[config.mk]
export PLATFORM = ihp-sg13g2
export DESIGN_NAME = huffman_ctrl
export DESIGN_NICKNAME = d
export VERILOG_FILES = /design/src/rtl/huffman_pkg.sv /design/src/rtl/huffman_hist.sv /design/src/rtl/huffman_ctrl.sv
export SDC_FILE = /design/constraint.sdc
export NUM_CORES = 1
export LEC_CHECK = 0
export BUFFER_PORTS_ARGS = -buffer_cell sg13g2_buf_2
export CAP_MARGIN = 5
export CORE_ASPECT_RATIO = 0.8
export CORE_UTILIZATION = 57
export CTS_BUF_LIST = sg13g2_buf_4
export CTS_CLUSTER_SIZE = 5
export DETAILED_ROUTE_END_ITERATION = 12
export PLACE_DENSITY = 0.82
export SLEW_MARGIN = 20
export SYNTH_ARGS = -nofsm -noshare
export SYNTH_HDL_FRONTEND = slang
export SYNTH_HIERARCHICAL = 1
export SYNTH_SLANG_ARGS = --single-unit
[constraint.sdc]
create_clock -name Clk_in -period 2.8 [get_ports Clk_in]
set_input_delay 0 -clock Clk_in [delete_from_list [all_inputs] [get_ports Clk_in]]
set_output_delay 0 -clock Clk_in [all_outputs]
set_load 0.1 [all_outputs]
[src/rtl/huffman_pkg.sv]
// Shared constants and FSM state encoding for the Huffman frame controller.
package huffman_pkg;
    localparam int         NSYM      = 10;
    localparam logic [8:0] EXHAUSTED = 9'h100;
    localparam logic [4:0] TREE_DONE = 5'h1f;

    typedef enum logic [2:0] {
        IDLE  = 3'd0,
        CLEAR = 3'd1,
        COUNT = 3'd2,
        START = 3'd3,
        WAIT  = 3'd4,
        FIN   = 3'd5,
        ERR   = 3'd6
    } state_t;
endpackage

[src/rtl/huffman_hist.sv]
// Symbol histogram: saturating bins, distinct-bin popcount and Num_bus encoder.
module huffman_hist
    import huffman_pkg::*;
#(
    parameter int CNT_W = 8
) (
    input  logic              i_clk,
    input  logic              i_rst,
    input  logic              i_clr,
    input  logic              i_inc,
    input  logic [3:0]        i_sym,
    output logic [3:0]        o_distinct,
    output logic              o_new_bin,
    output logic [9*NSYM-1:0] o_num_bus
);
    logic [NSYM-1:0] w_hit;
    logic [NSYM-1:0] w_nz;

    for (genvar k = 0; k < NSYM; k++) begin : g_bin
        logic [CNT_W-1:0] r_cnt;

        assign w_hit[k] = i_inc && (i_sym == 4'(k));
        assign w_nz[k]  = (r_cnt != '0);

        always_ff @(posedge i_clk or posedge i_rst) begin
            if (i_rst)
                r_cnt <= '0;
            else if (i_clr)
                r_cnt <= '0;
            else if (w_hit[k] && (r_cnt != '1))
                r_cnt <= r_cnt + 1'b1;
        end

        // An empty bin is the builder's "exhausted" marker, not a zero weight
        assign o_num_bus[9*k +: 9] = w_nz[k] ? 9'(r_cnt) : EXHAUSTED;
    end

    always_comb begin
        o_distinct = '0;
        for (int k = 0; k < NSYM; k++)
            o_distinct = o_distinct + 4'(w_nz[k]);
    end

    // Symbol being accepted now lands in a still-empty bin
    assign o_new_bin = |(w_hit & ~w_nz);
endmodule

[src/rtl/huffman_ctrl.sv]
// Frame controller: histograms a symbol frame, launches the tree builder and
// reports done / degenerate / timeout per frame.
module huffman_ctrl
    import huffman_pkg::*;
#(
    parameter int CNT_W   = 8,
    parameter int TIMEOUT = 64,
    parameter int LEN_W   = 16
) (
    input  logic              Clk_in,
    input  logic              Rst,
    input  logic              Sym_valid,
    output logic              Sym_ready,
    input  logic [3:0]        Sym_data,
    input  logic              Sym_last,
    output logic [9*NSYM-1:0] Num_bus,
    output logic              Tree_n_Rst,
    output logic              Start_tree,
    input  logic [4:0]        Tree_m1,
    output logic              Busy,
    output logic              Done,
    output logic              Degen,
    output logic              Err,
    output logic              Bad_sym,
    output logic [LEN_W-1:0]  Frame_len
);
    localparam int TW = $clog2(TIMEOUT + 1);

    state_t           r_state, w_nxt;
    logic [TW-1:0]    r_tmo;
    logic [LEN_W-1:0] r_len;
    logic             r_bad, r_start, r_busy, r_done, r_degen, r_err, r_tree_n_rst;
    logic             w_hs, w_new_bin;
    logic [3:0]       w_distinct;

    assign Sym_ready = (r_state == COUNT);
    assign w_hs      = Sym_valid && Sym_ready;

    huffman_hist #(.CNT_W(CNT_W)) u_hist (
        .i_clk      (Clk_in),
        .i_rst      (Rst),
        .i_clr      (r_state == CLEAR),
        .i_inc      (w_hs),
        .i_sym      (Sym_data),
        .o_distinct (w_distinct),
        .o_new_bin  (w_new_bin),
        .o_num_bus  (Num_bus)
    );

    always_comb begin
        w_nxt = r_state;
        case (r_state)
            IDLE:  if (Sym_valid) w_nxt = CLEAR;
            CLEAR: w_nxt = COUNT;
            // The last symbol is not yet in the bins, so fold it in here
            COUNT: if (w_hs && Sym_last)
                       w_nxt = ((w_distinct + 4'(w_new_bin)) >= 4'd2) ? START : FIN;
            START: w_nxt = WAIT;
            WAIT:  if (Tree_m1 == TREE_DONE)            w_nxt = FIN;
                   else if (r_tmo == TW'(TIMEOUT - 1)) w_nxt = ERR;
            FIN:   w_nxt = IDLE;
            ERR:   w_nxt = IDLE;
            default: w_nxt = IDLE;
        endcase
    end

    always_ff @(posedge Clk_in or posedge Rst) begin
        if (Rst) begin
            r_state      <= IDLE;
            r_start      <= 1'b0;
            r_busy       <= 1'b0;
            r_done       <= 1'b0;
            r_degen      <= 1'b0;
            r_err        <= 1'b0;
            r_tree_n_rst <= 1'b0;
            r_tmo        <= '0;
            r_len        <= '0;
            r_bad        <= 1'b0;
        end else begin
            r_state      <= w_nxt;
            r_start      <= (w_nxt == START);
            r_busy       <= (w_nxt != IDLE);
            r_done       <= (w_nxt == FIN);
            r_degen      <= (r_state == COUNT) && (w_nxt == FIN);
            r_err        <= (w_nxt == ERR);
            r_tree_n_rst <= (w_nxt != CLEAR);
            r_tmo        <= (r_state == WAIT) ? r_tmo + 1'b1 : '0;
            if (r_state == CLEAR) begin
                r_len <= '0;
                r_bad <= 1'b0;
            end else if (w_hs) begin
                if (r_len != '1)
                    r_len <= r_len + 1'b1;
                if (Sym_data > 4'd9)
                    r_bad <= 1'b1;
            end
        end
    end

    assign Start_tree = r_start;
    assign Busy       = r_busy;
    assign Done       = r_done;
    assign Degen      = r_degen;
    assign Err        = r_err;
    assign Tree_n_Rst = r_tree_n_rst;
    assign Bad_sym    = r_bad;
    assign Frame_len  = r_len;
endmodule

==> results.sh, run 1 <==
export IMPL_finalCriticalPeriod_ns=2.36
export IMPL_final_util_pct=70.1
export IMPL_dieWidth_um=191
export IMPL_num_vias=5437
export IMPL_antenna_found_initial=0
export IMPL_start_util_pct=59.0
export IMPL_ctsLongestPathBuffers=3
export IMPL_fin_setup_tns_ns=0
export IMPL_fp_dieArea_mm2=0.0304
export IMPL_yosys_warnings=4
export IMPL_worstHoldStart="Tree_m1[2]"
export IMPL_path_clk_slew_ns=0.03
export IMPL_mappedNetlistArea_mm2=0.0111
export IMPL_clock_sinks=113
export IMPL_ys_top_cells_by_area="dfrbpq_1 (50%), nor2_1 (7.7%), xor2_1 (7.0%), xnor2_1 (4.1%), nand3_1 (3.8%)"
export IMPL_violations="max-fanout violations"
export IMPL_critPathKind="register to register"
export IMPL_regToRegSetupSlack_ns=0.44
export IMPL_worstMarginPinSlew_ns=0.304
export IMPL_nWellTaps=0
export IMPL_synth_comb_area_leader="simple AND/OR/NAND/NOR gates"
export IMPL_yosys_cell_count_top_type="nor2_1"
export IMPL_antenna_cells=0
export IMPL_ant_nets=0
export IMPL_cts_tree="done"
export IMPL_r2r_end="Done"
export IMPL_crit_buf_inv=0
export IMPL_netlist_area_leader_share_pct=50.0
export IMPL_nFillCells=895
export IMPL_cpMaxStageDelayCell="dfrbpq_1"
export IMPL_cpPeakStageDelay_ns=0.23
export IMPL_grt_overflow_total=0
export IMPL_max_slew_margin_pct=87.9
export IMPL_dr_pass1_iters=4
export IMPL_final_hold_viol_count=0
export IMPL_numCtsBuffers=49
export IMPL_critPathTopFamily="simple AND/OR/NAND/NOR gates"
export IMPL_syn_nets=677
export IMPL_synth_seq_cells=113
export IMPL_wl_per_cell_um=25.8
export IMPL_globalplace_congestion=0.523
export IMPL_yosys_cell_types_count=37
export IMPL_holdPathStages=5
export IMPL_cap_violations=0
export IMPL_slew_violations=0
export IMPL_root_buffer="buf_4"
export IMPL_core_area_mm2=0.0188
export IMPL_synth_common_cells="nor2_1 (118), dfrbpq_1 (113), xor2_1 (53)"
export IMPL_cp_arrival_ns=2.61
export IMPL_leakage_nw=422
export IMPL_drt_vias_per_instance=6.22
export IMPL_std_cell_rows=32
export IMPL_grt_util_all_layers_pct=10.0
export IMPL_grt_max_degree=17
export IMPL_p_per_area_mw_per_mm2=336
export IMPL_synthFlopType="dfrbpq_1"
export IMPL_post_cts_setup_buffers=0
export IMPL_wl_mm=22.6
export IMPL_clk_latency_ns=0.38
export IMPL_hpwl_mm=17.0
export IMPL_r2r_start="u_hist/g_bin[0].r_cnt[0]"
export IMPL_area_growth_pct=18.9
export IMPL_path_cells="nor4_1, nand2_1, xnor2_1, xnor2_1, xnor2_1, or3_1, nand4_1, nand2_2, xor2_1, and4_1, a22oi_1, o21ai_1, and2_1"
export IMPL_yosysTopAreaCell="dfrbpq_1"
export IMPL_rsz0062_at_grt="false"
export IMPL_yosys_area_share_xor_xnor_pct=11.0
export IMPL_port_buffer_count=126
export IMPL_die_h_um=160
export IMPL_cp_required_ns=3.06
export IMPL_finalClockSkew_ns=0.00884
export IMPL_max_vdd_ir_drop_v=0.00400
export IMPL_reg2reg_depth=13
export IMPL_io_pins=127
export IMPL_drtIter0Drc=330
export IMPL_drc_errors=0
export IMPL_cp_common_cell="xnor2_1"
export IMPL_synth_compound_area_share_pct=4.61
export IMPL_cp_end_kind="register"
export IMPL_hold_class="input port to register"
export IMPL_layout_nets=874
export IMPL_status="finished, violations left"
export IMPL_synthMuxAreaShare_pct=0.820
export IMPL_ys_seq_area_share_pct=50.0
export IMPL_htreeDepth=5
export IMPL_max_clock_freq_mhz=424
export IMPL_grt_pass1_wl_mm=36.0
export IMPL_drv_fanout=1
export IMPL_crit_path_start_kind="register"
export IMPL_synthCells=664
export IMPL_syn_avg_cell_area_um2=16.7
export IMPL_synthSimpleGateAreaFrac_pct=29.3
export IMPL_post_route_period_util_pct=84.2
export IMPL_cp_max_fo=6
export IMPL_grt_pass1_vias=5444
export IMPL_final_setup_viol_count=0
export IMPL_min_to="Err"
export IMPL_drive_above_1_share_pct=22.3
power breakdown:
part	internal [W]	switching [W]
clock	0.000652	0.000466
combinational	0.000224	0.000706
sequential	0.00230	0.0000672
layout make-up:
| type | instances | area, µm² | share of cell area (%) |
|---|---|---|---|
| Sequential cell | 113 | 5540 | 42.1 |
| Multi-Input combinational cell | 495 | 5060 | 38.5 |
| Timing Repair Buffer | 172 | 1590 | 12.1 |
| Clock buffer | 49 | 711 | 5.41 |
| Inverter | 30 | 169 | 1.28 |
| Clock inverter | 15 | 81.6 | 0.621 |
layer usage:
metal   track usage, %  wire, µm  part of all wire, %  vias to the layer above
Metal4           0.116       894                  4.0                        0
Metal2            26.2     12000                   53                     2510
Metal5               0         0                    0                        -
Metal3            15.0      9660                   43                      166
Metal1               -         -                    -                     2761
flip-flops by register name (all words and copies together) (netlist names), 3 cells and up:
signal	count
r_tmo	7
r_state	3
u_hist/g_bin.r_cnt	80
Frame_len	16
worst register-to-register path, stage by stage, from the launching register on:
cell and delay, ns:
dfrbpq_1 0.23, nor4_1 0.20, nand2_1 0.21, xnor2_1 0.15, xnor2_1 0.16, xnor2_1 0.18, or3_1 0.13, nand4_1 0.18
nand2_2 0.07, xor2_1 0.13, and4_1 0.18, a22oi_1 0.14, o21ai_1 0.15, and2_1 0.12
cells by family (layout without fill, tap and decap cells):
family	Yosys count	in the layout
compound gates	52	52
xor+xnor	84	84
buf+inv	56	266
flops	113	113
mux	5	5
simple gates	354	354
layout by cell type, fill, tap and decap left out, types with 27 or more instances in the layout:
master,n
buf_1,33
a21oi_1,27
xor2_1,53
nand4_1,35
nand3_1,46
buf_4,49
xnor2_1,31
inv_1,44
nor2_1,118
dfrbpq_1,113
nand2_1,50
buf_2,126
worst max path at each step:
stage / start / to / slack [ns] / cells after the start
3_3_place_gp: u_hist/g_bin[0].r_cnt[1] / Done / 0.63 / 13
2_1_floorplan: u_hist/g_bin[6].r_cnt[3] / Done / 0.38 / 14
3_5_place_dp: u_hist/g_bin[0].r_cnt[1] / Done / 0.47 / 13
5_1_grt: u_hist/g_bin[0].r_cnt[1] / Done / 0.22 / 13
4_1_cts: u_hist/g_bin[0].r_cnt[0] / Done / 0.45 / 13
6_report: u_hist/g_bin[0].r_cnt[0] / Done / 0.44 / 13
timing repair:
| action | CTS | global route |
|---|---|---|
| hold buffers | 13 | 0 |
| resized for setup | 0 | 0 |
| endpoints found under the hold margin | 20 | 0 |
metrics by stage:
stage                     worst slack (ns)  total power, W  hold slack (ns)  instances  cell area, µm²
after detailed placement             0.471         0.00330            0.203        797           12100
final                                0.442         0.00442           0.0865        874           13200
after global routing                 0.217         0.00459           0.0665        874           13200
after floorplan                      0.375         0.00311           0.0965        664           11100
after CTS                            0.452         0.00442           0.0669        874           13200
after global placement               0.629         0.00328            0.209        797           12100
Power figures use the tool's default switching activity.
==> inputs of run 2 (changes only) <==
--- a/config.mk
+++ b/config.mk
@@ -8,11 +8,11 @@
 export BUFFER_PORTS_ARGS = -buffer_cell sg13g2_buf_2
 export CAP_MARGIN = 5
 export CORE_ASPECT_RATIO = 0.8
-export CORE_UTILIZATION = 57
+export CORE_UTILIZATION = 52
 export CTS_BUF_LIST = sg13g2_buf_4
 export CTS_CLUSTER_SIZE = 5
 export DETAILED_ROUTE_END_ITERATION = 12
-export PLACE_DENSITY = 0.82
+export PLACE_DENSITY = 0.79
 export SLEW_MARGIN = 20
 export SYNTH_ARGS = -nofsm -noshare
 export SYNTH_HDL_FRONTEND = slang
==> constraint.sdc (replaced) <==
create_clock -name Clk_in -period 2.1 [get_ports Clk_in]
set_input_delay 0 -clock Clk_in [delete_from_list [all_inputs] [get_ports Clk_in]]
set_output_delay 0 -clock Clk_in [all_outputs]
set_load 0.1 [all_outputs]
==> run 2 against run 1 <==
Against the previous run:
- sequential share of layout area shrank 1.7 points
- critical path depth is 1 higher
- global-route usage shrank 0.31 points
- the flow finishes with violations (max-fanout violations, negative setup slack)
- via count grew 5.3%
- sequential power increased by 32%
- worst setup slack worse by 0.49 ns
- power grew 36%
- clock skew is 0.0075 ns higher
- wire length increased by 5.1%
- maximum frequency up 9.9%
- sequential cell count did not move
- utilization decreased by 4.5 points
==> results.sh, run 2 (same netlist as run 1, synthesis figures left out) <==
export IMPL_status="finished, violations left"
export IMPL_violations="max-fanout violations, negative setup slack"
export IMPL_crit_buf_inv=1
export IMPL_drive_above_1_share_pct=23.2
export IMPL_hpwl_mm=18.1
export IMPL_holdPathStages=5
export IMPL_max_clock_freq_mhz=466
export IMPL_cap_violations=0
export IMPL_finalCriticalPeriod_ns=2.15
export IMPL_finalClockSkew_ns=0.0163
export IMPL_globalplace_congestion=0.522
export IMPL_final_cell_mix="buf_2 (134), nor2_1 (118), dfrbpq_1 (107)"
export IMPL_nWellTaps=0
export IMPL_nFillCells=1045
export IMPL_power_share_clock_pct=24.9
export IMPL_ant_nets=0
export IMPL_p_switching_w=0.00170
export IMPL_grt_pass1_wl_mm=37.4
export IMPL_layout_commonest_cell="buf_2"
export IMPL_regToRegSetupSlack_ns=-0.05
export IMPL_cpPeakStageDelay_ns=0.19
export IMPL_switching_share_pct=28.3
export IMPL_ctsLongestPathBuffers=3
export IMPL_antenna_found_initial=0
export IMPL_worstHoldStart="Tree_m1[2]"
export IMPL_io_pins=127
export IMPL_die_h_um=165
export IMPL_p_int_w=0.00430
export IMPL_cpMaxStageDelayCell="dfrbpq_2"
export IMPL_stdcell_area_mm2=0.0137
export IMPL_std_cell_rows=34
export IMPL_path_clk_slew_ns=0.04
export IMPL_drv_fanout=1
export IMPL_final_setup_viol_count=3
export IMPL_root_buffer="buf_4"
export IMPL_drt_vias_per_instance=6.08
export IMPL_core_area_mm2=0.0209
export IMPL_grt_max_degree=17
export IMPL_pwr_share_seq_pct=52.2
export IMPL_grt_util_all_layers_pct=9.73
export IMPL_max_vdd_ir_drop_v=0.00413
export IMPL_r2r_end="Done"
export IMPL_worstMarginPinSlew_ns=0.371
export IMPL_fp_dieArea_mm2=0.0328
export IMPL_drtIter0Drc=262
export IMPL_report_power_total_w=0.00600
export IMPL_cp_arrival_ns=2.40
export IMPL_rsz0062_at_grt="true"
export IMPL_wl_per_cell_um=25.2
export IMPL_cp_max_fo=4
export IMPL_layout_nets=941
export IMPL_min_to="Err"
export IMPL_hold_class="input port to register"
export IMPL_max_slew_margin_pct=85.2
export IMPL_num_vias=5723
export IMPL_fin_cells=941
export IMPL_dr_pass1_iters=5
export IMPL_metal4_wirelength_um=905
export IMPL_regMostFlops="u_hist/g_bin.r_cnt"
export IMPL_drc_errors=0
export IMPL_post_route_period_util_pct=102
export IMPL_crit_path_start_kind="register"
export IMPL_metal2_length_mm=12.9
export IMPL_area_growth_pct=24.0
export IMPL_largest_reg_flops=80
export IMPL_cp_end_kind="register"
export IMPL_cp_common_cell="xnor2_1"
export IMPL_p_per_area_mw_per_mm2=437
export IMPL_r2r_start="u_hist/g_bin[6].r_cnt[6]"
export IMPL_grt_overflow_total=0
export IMPL_critPathTopFamily="simple AND/OR/NAND/NOR gates"
export IMPL_layout_setup_ws_ns=-0.0464
export IMPL_grt_pass1_vias=5717
export IMPL_port_buffer_count=126
export IMPL_reg2reg_depth=14
export IMPL_start_util_pct=52.9
export IMPL_highest_layer="Metal5"
export IMPL_metal3_length_mm=9.94
export IMPL_slew_violations=0
export IMPL_pwr_share_comb_pct=22.9
export IMPL_path_cells="nor4_2, nand2_2, xnor2_1, xnor2_1, xnor2_1, buf_2, nand3_1, nand4_1, nand2_2, xor2_1, and4_1, a22oi_1, o21ai_1, and2_1"
export IMPL_final_hold_viol_count=0
export IMPL_htreeDepth=5
export IMPL_dieWidth_um=198
export IMPL_clock_sinks=113
export IMPL_numCtsBuffers=49
export IMPL_antenna_cells=0
export IMPL_clk_latency_ns=0.38
export IMPL_critPathKind="register to register"
export IMPL_wl_mm=23.7
export IMPL_leakage_nw=524
export IMPL_cp_required_ns=2.36
export IMPL_worstSetupStartpoint="u_hist/g_bin[6].r_cnt[6]"
export IMPL_dpl_cell_area_mm2=0.0126
export IMPL_cts_tree="done"
export IMPL_dp_cells=853
-- run 2: changes by cell type in the layout (fill, tap and decap cells not counted), sizes merged --
| cell | change |
|---|---|
| buf | +68 |
| dlygate4sd3 | -1 |
-- run 2: worst max-delay path by stage --
stage,to,cells past startpoint
after CTS,Done,14
after global placement,Done,13
after global routing,Done,13
final,Done,14
after floorplan,Done,14
after detailed placement,Done,13
-- run 2: cell type report --
type / count / area (µm²) / area share [%]
flip-flops and latches: 113 / 5550 / 40.4
multi-input cells: 495 / 5110 / 37.3
repair buffers: 239 / 2090 / 15.2
clock buffers: 49 / 711 / 5.18
inverters: 30 / 180 / 1.31
clock inverters: 15 / 81.6 / 0.595
-- run 2: what timing repair did --
item                                   in CTS  in global routing
setup endpoints to repair                   3                  7
resized for setup                           4                 11
setup buffers                               8                  4
hold buffers                               12                  0
endpoints found under the hold margin      23                  0
cloned                                      0                  0
pin swaps                                  10                 18
-- run 2: layer usage --
layer   up-vias  GRT usage (%)
Metal5        -              0
Metal4        4          0.224
Metal3      188           14.5
Metal2     2625           25.6
Metal1     2906              -
-- run 2: worst reg2reg max path, stage delays in order (launching register included) --
cell	delay [ns]
dfrbpq_2	0.19
nor4_2	0.17
nand2_2	0.10
xnor2_1	0.12
xnor2_1	0.12
xnor2_1	0.17
buf_2	0.12
nand3_1	0.06
nand4_1	0.19
nand2_2	0.08
xor2_1	0.14
and4_1	0.16
a22oi_1	0.14
o21ai_1	0.15
and2_1	0.12
-- run 2: stage by stage --
stage	util [%]	TNS [ns]	hold slack (ns)	worst slack [ns]
floorplan	-	-0.355	0.0965	-0.143
global placement	60.1	0	0.213	0.0388
detailed placement	60.1	-0.142	0.211	-0.0941
CTS	65.3	0	0.0590	0.00209
global route	65.6	-0.823	0.0738	-0.201
finish	65.6	-0.0945	0.0713	-0.0464
-- run 2: power by group through the flow --
stage / registers [W] / clock network (W) / logic [W]
finish: 0.00313 / 0.00150 / 0.00137
global route: 0.00314 / 0.00163 / 0.00147
CTS: 0.00313 / 0.00151 / 0.00135
global placement: 0.00316 / 0 / 0.00126
detailed placement: 0.00316 / 0 / 0.00129
floorplan: 0.00346 / 0 / 0.000700
==> inputs of run 3 (changes only) <==
--- a/config.mk
+++ b/config.mk
@@ -5,6 +5,7 @@
 export SDC_FILE = /design/constraint.sdc
 export NUM_CORES = 1
 export LEC_CHECK = 0
+export ABC_AREA = 1
 export BUFFER_PORTS_ARGS = -buffer_cell sg13g2_buf_2
 export CAP_MARGIN = 5
 export CORE_ASPECT_RATIO = 0.8
==> run 3 against run 2 <==
Against the previous run:
- the run still ends with max-fanout violations, negative setup slack unresolved
- cell area grew 2.8%
- wire length increased by 0.21%
- synthesized area decreased by 0.72%
- count of clock-buffer cells in the layout did not move
- clock skew fell by 0.0042 ns
- global-route usage grew 0.22 points
- largest cell class unchanged
- largest power group unchanged
==> results.sh, run 3 <==
export IMPL_path_clk_slew_ns=0.03
export IMPL_cp_required_ns=2.35
export IMPL_reg2reg_depth=21
export IMPL_clk_latency_ns=0.38
export IMPL_ant_nets=0
export IMPL_slew_violations=0
export IMPL_hold_class="input port to register"
export IMPL_holdPathStages=6
export IMPL_nFillCells=1060
export IMPL_rsz0062_at_grt="true"
export IMPL_hpwl_mm=18.6
export IMPL_cap_violations=0
export IMPL_leakage_nw=493
export IMPL_start_util_pct=52.8
export IMPL_die_h_um=165
export IMPL_finalCriticalPeriod_ns=2.27
export IMPL_syn_nets=786
export IMPL_cp_common_cell="nand3_1"
export IMPL_finalClockSkew_ns=0.0121
export IMPL_antenna_cells=0
export IMPL_critPathKind="register to register"
export IMPL_cp_max_fo=4
export IMPL_antenna_found_initial=0
export IMPL_htreeDepth=5
export IMPL_worstMarginPinSlew_ns=0.299
export IMPL_drtIter0Drc=254
export IMPL_area_growth_pct=28.3
export IMPL_nWellTaps=0
export IMPL_drv_fanout=1
export IMPL_largest_reg_flops=80
export IMPL_critPathTopFamily="simple AND/OR/NAND/NOR gates"
export IMPL_final_cell_mix="buf_1 (140), inv_1 (134), buf_2 (127)"
export IMPL_port_buffer_count=126
export IMPL_path_cells="nor2_2, nand2_2, nor2_2, inv_2, nand2_2, buf_1, nand3_1, nand3_1, nand3_1, and2_1, xnor2_1, nand2_2, a21oi_2, xnor2_1, nand3_1, o21ai_1, nor2b_2, nand2b_1, nand2_2, nor2_2, nand3_1"
export IMPL_layout_commonest_cell="buf_1"
export IMPL_dp_cells=1015
export IMPL_max_clock_freq_mhz=440
export IMPL_dieWidth_um=197
export IMPL_mappedNetlistArea_mm2=0.0110
export IMPL_cpPeakStageDelay_ns=0.19
export IMPL_syn_avg_cell_area_um2=14.2
export IMPL_drt_vias_per_instance=5.48
export IMPL_globalplace_congestion=0.511
export IMPL_status="finished, violations left"
export IMPL_synth_common_cells="inv_1 (124), dfrbpq_1 (113), nor2_1 (112)"
export IMPL_dr_pass1_iters=4
export IMPL_yosys_cell_types_count=31
export IMPL_yosys_warnings=4
export IMPL_p_per_area_mw_per_mm2=447
export IMPL_p_int_w=0.00441
export IMPL_ys_top_cells_by_area="dfrbpq_1 (50%), nor2_1 (7.4%), nor3_1 (6.6%), inv_1 (6.1%), nand2_1 (5.5%)"
export IMPL_cts_tree="done"
export IMPL_power_share_clock_pct=23.7
export IMPL_numCtsBuffers=49
export IMPL_grt_max_degree=17
export IMPL_layout_setup_ws_ns=-0.173
export IMPL_pwr_share_seq_pct=50.1
export IMPL_fin_cells=1101
export IMPL_post_route_period_util_pct=108
export IMPL_grt_util_all_layers_pct=9.95
export IMPL_synthCells=773
export IMPL_layout_nets=1101
export IMPL_cp_end_kind="register"
export IMPL_ctsLongestPathBuffers=3
export IMPL_min_to="u_hist/g_bin[8].r_cnt[7]"
export IMPL_final_util_pct=67.8
export IMPL_pwr_share_comb_pct=26.2
export IMPL_ys_seq_area_share_pct=50.4
export IMPL_io_pins=127
export IMPL_r2r_start="u_hist/g_bin[3].r_cnt[7]"
export IMPL_synthFlopType="dfrbpq_1"
export IMPL_yosysTopAreaCell="dfrbpq_1"
export IMPL_violations="max-fanout violations, negative setup slack"
export IMPL_r2r_end="Busy"
export IMPL_grt_pass1_wl_mm=38.0
export IMPL_final_setup_viol_count=6
export IMPL_core_area_mm2=0.0208
export IMPL_fp_dieArea_mm2=0.0326
export IMPL_regToRegSetupSlack_ns=-0.17
export IMPL_grt_pass1_vias=6139
export IMPL_wl_mm=23.8
export IMPL_std_cell_rows=34
export IMPL_max_slew_margin_pct=88.1
export IMPL_p_switching_w=0.00189
export IMPL_num_vias=6029
export IMPL_crit_path_start_kind="register"
export IMPL_yosys_cell_count_top_type="inv_1"
export IMPL_cp_arrival_ns=2.53
export IMPL_regMostFlops="u_hist/g_bin.r_cnt"
export IMPL_switching_share_pct=30.0
export IMPL_synth_seq_cells=113
export IMPL_cpMaxStageDelayCell="dfrbpq_2"
export IMPL_root_buffer="buf_4"
export IMPL_final_hold_viol_count=0
export IMPL_wl_per_cell_um=21.6
export IMPL_netlist_area_leader_share_pct=50.4
export IMPL_drive_above_1_share_pct=24.3
export IMPL_crit_buf_inv=2
export IMPL_max_vdd_ir_drop_v=0.00408
export IMPL_drc_errors=0
export IMPL_worstHoldStart="Sym_data[1]"
export IMPL_clock_sinks=113
export IMPL_grt_overflow_total=0
[run 3: cell type report]
cell class | count | area [µm²] | share of cell area, %
flip-flops and latches | 113 | 5550 | 39.3
multi-input cells | 507 | 4610 | 32.7
repair buffers | 278 | 2350 | 16.7
clock inverters | 15 | 81.6 | 0.579
inverters | 139 | 800 | 5.68
clock buffers | 49 | 711 | 5.05
[run 3: metal layers]
metal | up-vias | track usage (%) | routed length (µm)
Metal5 | - | 0 | 23
Metal1 | 3232 | - | -
Metal3 | 133 | 15.7 | 10400
Metal4 | 2 | 0.113 | 665
Metal2 | 2662 | 25.2 | 12700
[run 3: cell families after synthesis]
family | count (synthesis) | share of synthesized area, %
AND/OR/NAND/NOR | 426 | 33.8
buffers and inverters | 153 | 8.39
flip-flops | 113 | 50.4
AO/OA/AOI/OAI | 73 | 6.31
XOR/XNOR | 8 | 1.06
[run 3: how the worst max path moves through the flow]
stage | from | to | slack (ns) | cells after the start
3_3_place_gp | u_hist/g_bin[3].r_cnt[2] | Busy | -0.04 | 21
6_report | u_hist/g_bin[3].r_cnt[7] | Busy | -0.17 | 21
4_1_cts | u_hist/g_bin[3].r_cnt[7] | Busy | -0.11 | 20
5_1_grt | u_hist/g_bin[6].r_cnt[1] | Busy | -0.38 | 19
3_5_place_dp | u_hist/g_bin[4].r_cnt[1] | Busy | -0.16 | 20
2_1_floorplan | u_hist/g_bin[2].r_cnt[1] | Busy | -0.81 | 20
[run 3: power by group through the flow]
stage | Sequential [W] | Clock, W | Combinational [W]
floorplan | 0.00353 | 0 | 0.000843
global placement | 0.00318 | 0 | 0.00156
detailed placement | 0.00319 | 0 | 0.00158
CTS | 0.00315 | 0.00151 | 0.00164
global route | 0.00316 | 0.00164 | 0.00179
finish | 0.00316 | 0.00150 | 0.00165
[run 3: repair_timing]
action,CTS,global route
hold endpoints to repair,28,0
gates resized for setup,5,9
pin swaps,12,12
endpoints found under the setup margin,4,6
hold buffers,11,0
setup buffers,9,5
[run 3: worst register-to-register path, delay by kind of cell (launching register included)]
kind	cells	stage delay, ns
AO/OA/AOI/OAI	2	0.25
XOR/XNOR	2	0.27
buffers and inverters	2	0.12
flip-flops	1	0.19
AND/OR/NAND/NOR	15	1.35
[run 3: per-stage QoR]
step	setup TNS, ns	total power (W)	setup WS [ns]	cell area [µm²]	hold slack (ns)
final	-0.653	0.00630	-0.173	14100	0.0232
after detailed placement	-0.289	0.00476	-0.156	13000	0.200
after floorplan	-3.99	0.00437	-0.808	11000	0.102
after global placement	-0.0394	0.00475	-0.0394	13000	0.193
after CTS	-0.341	0.00631	-0.108	14100	0.000210
after global routing	-1.82	0.00658	-0.381	14100	0.00333
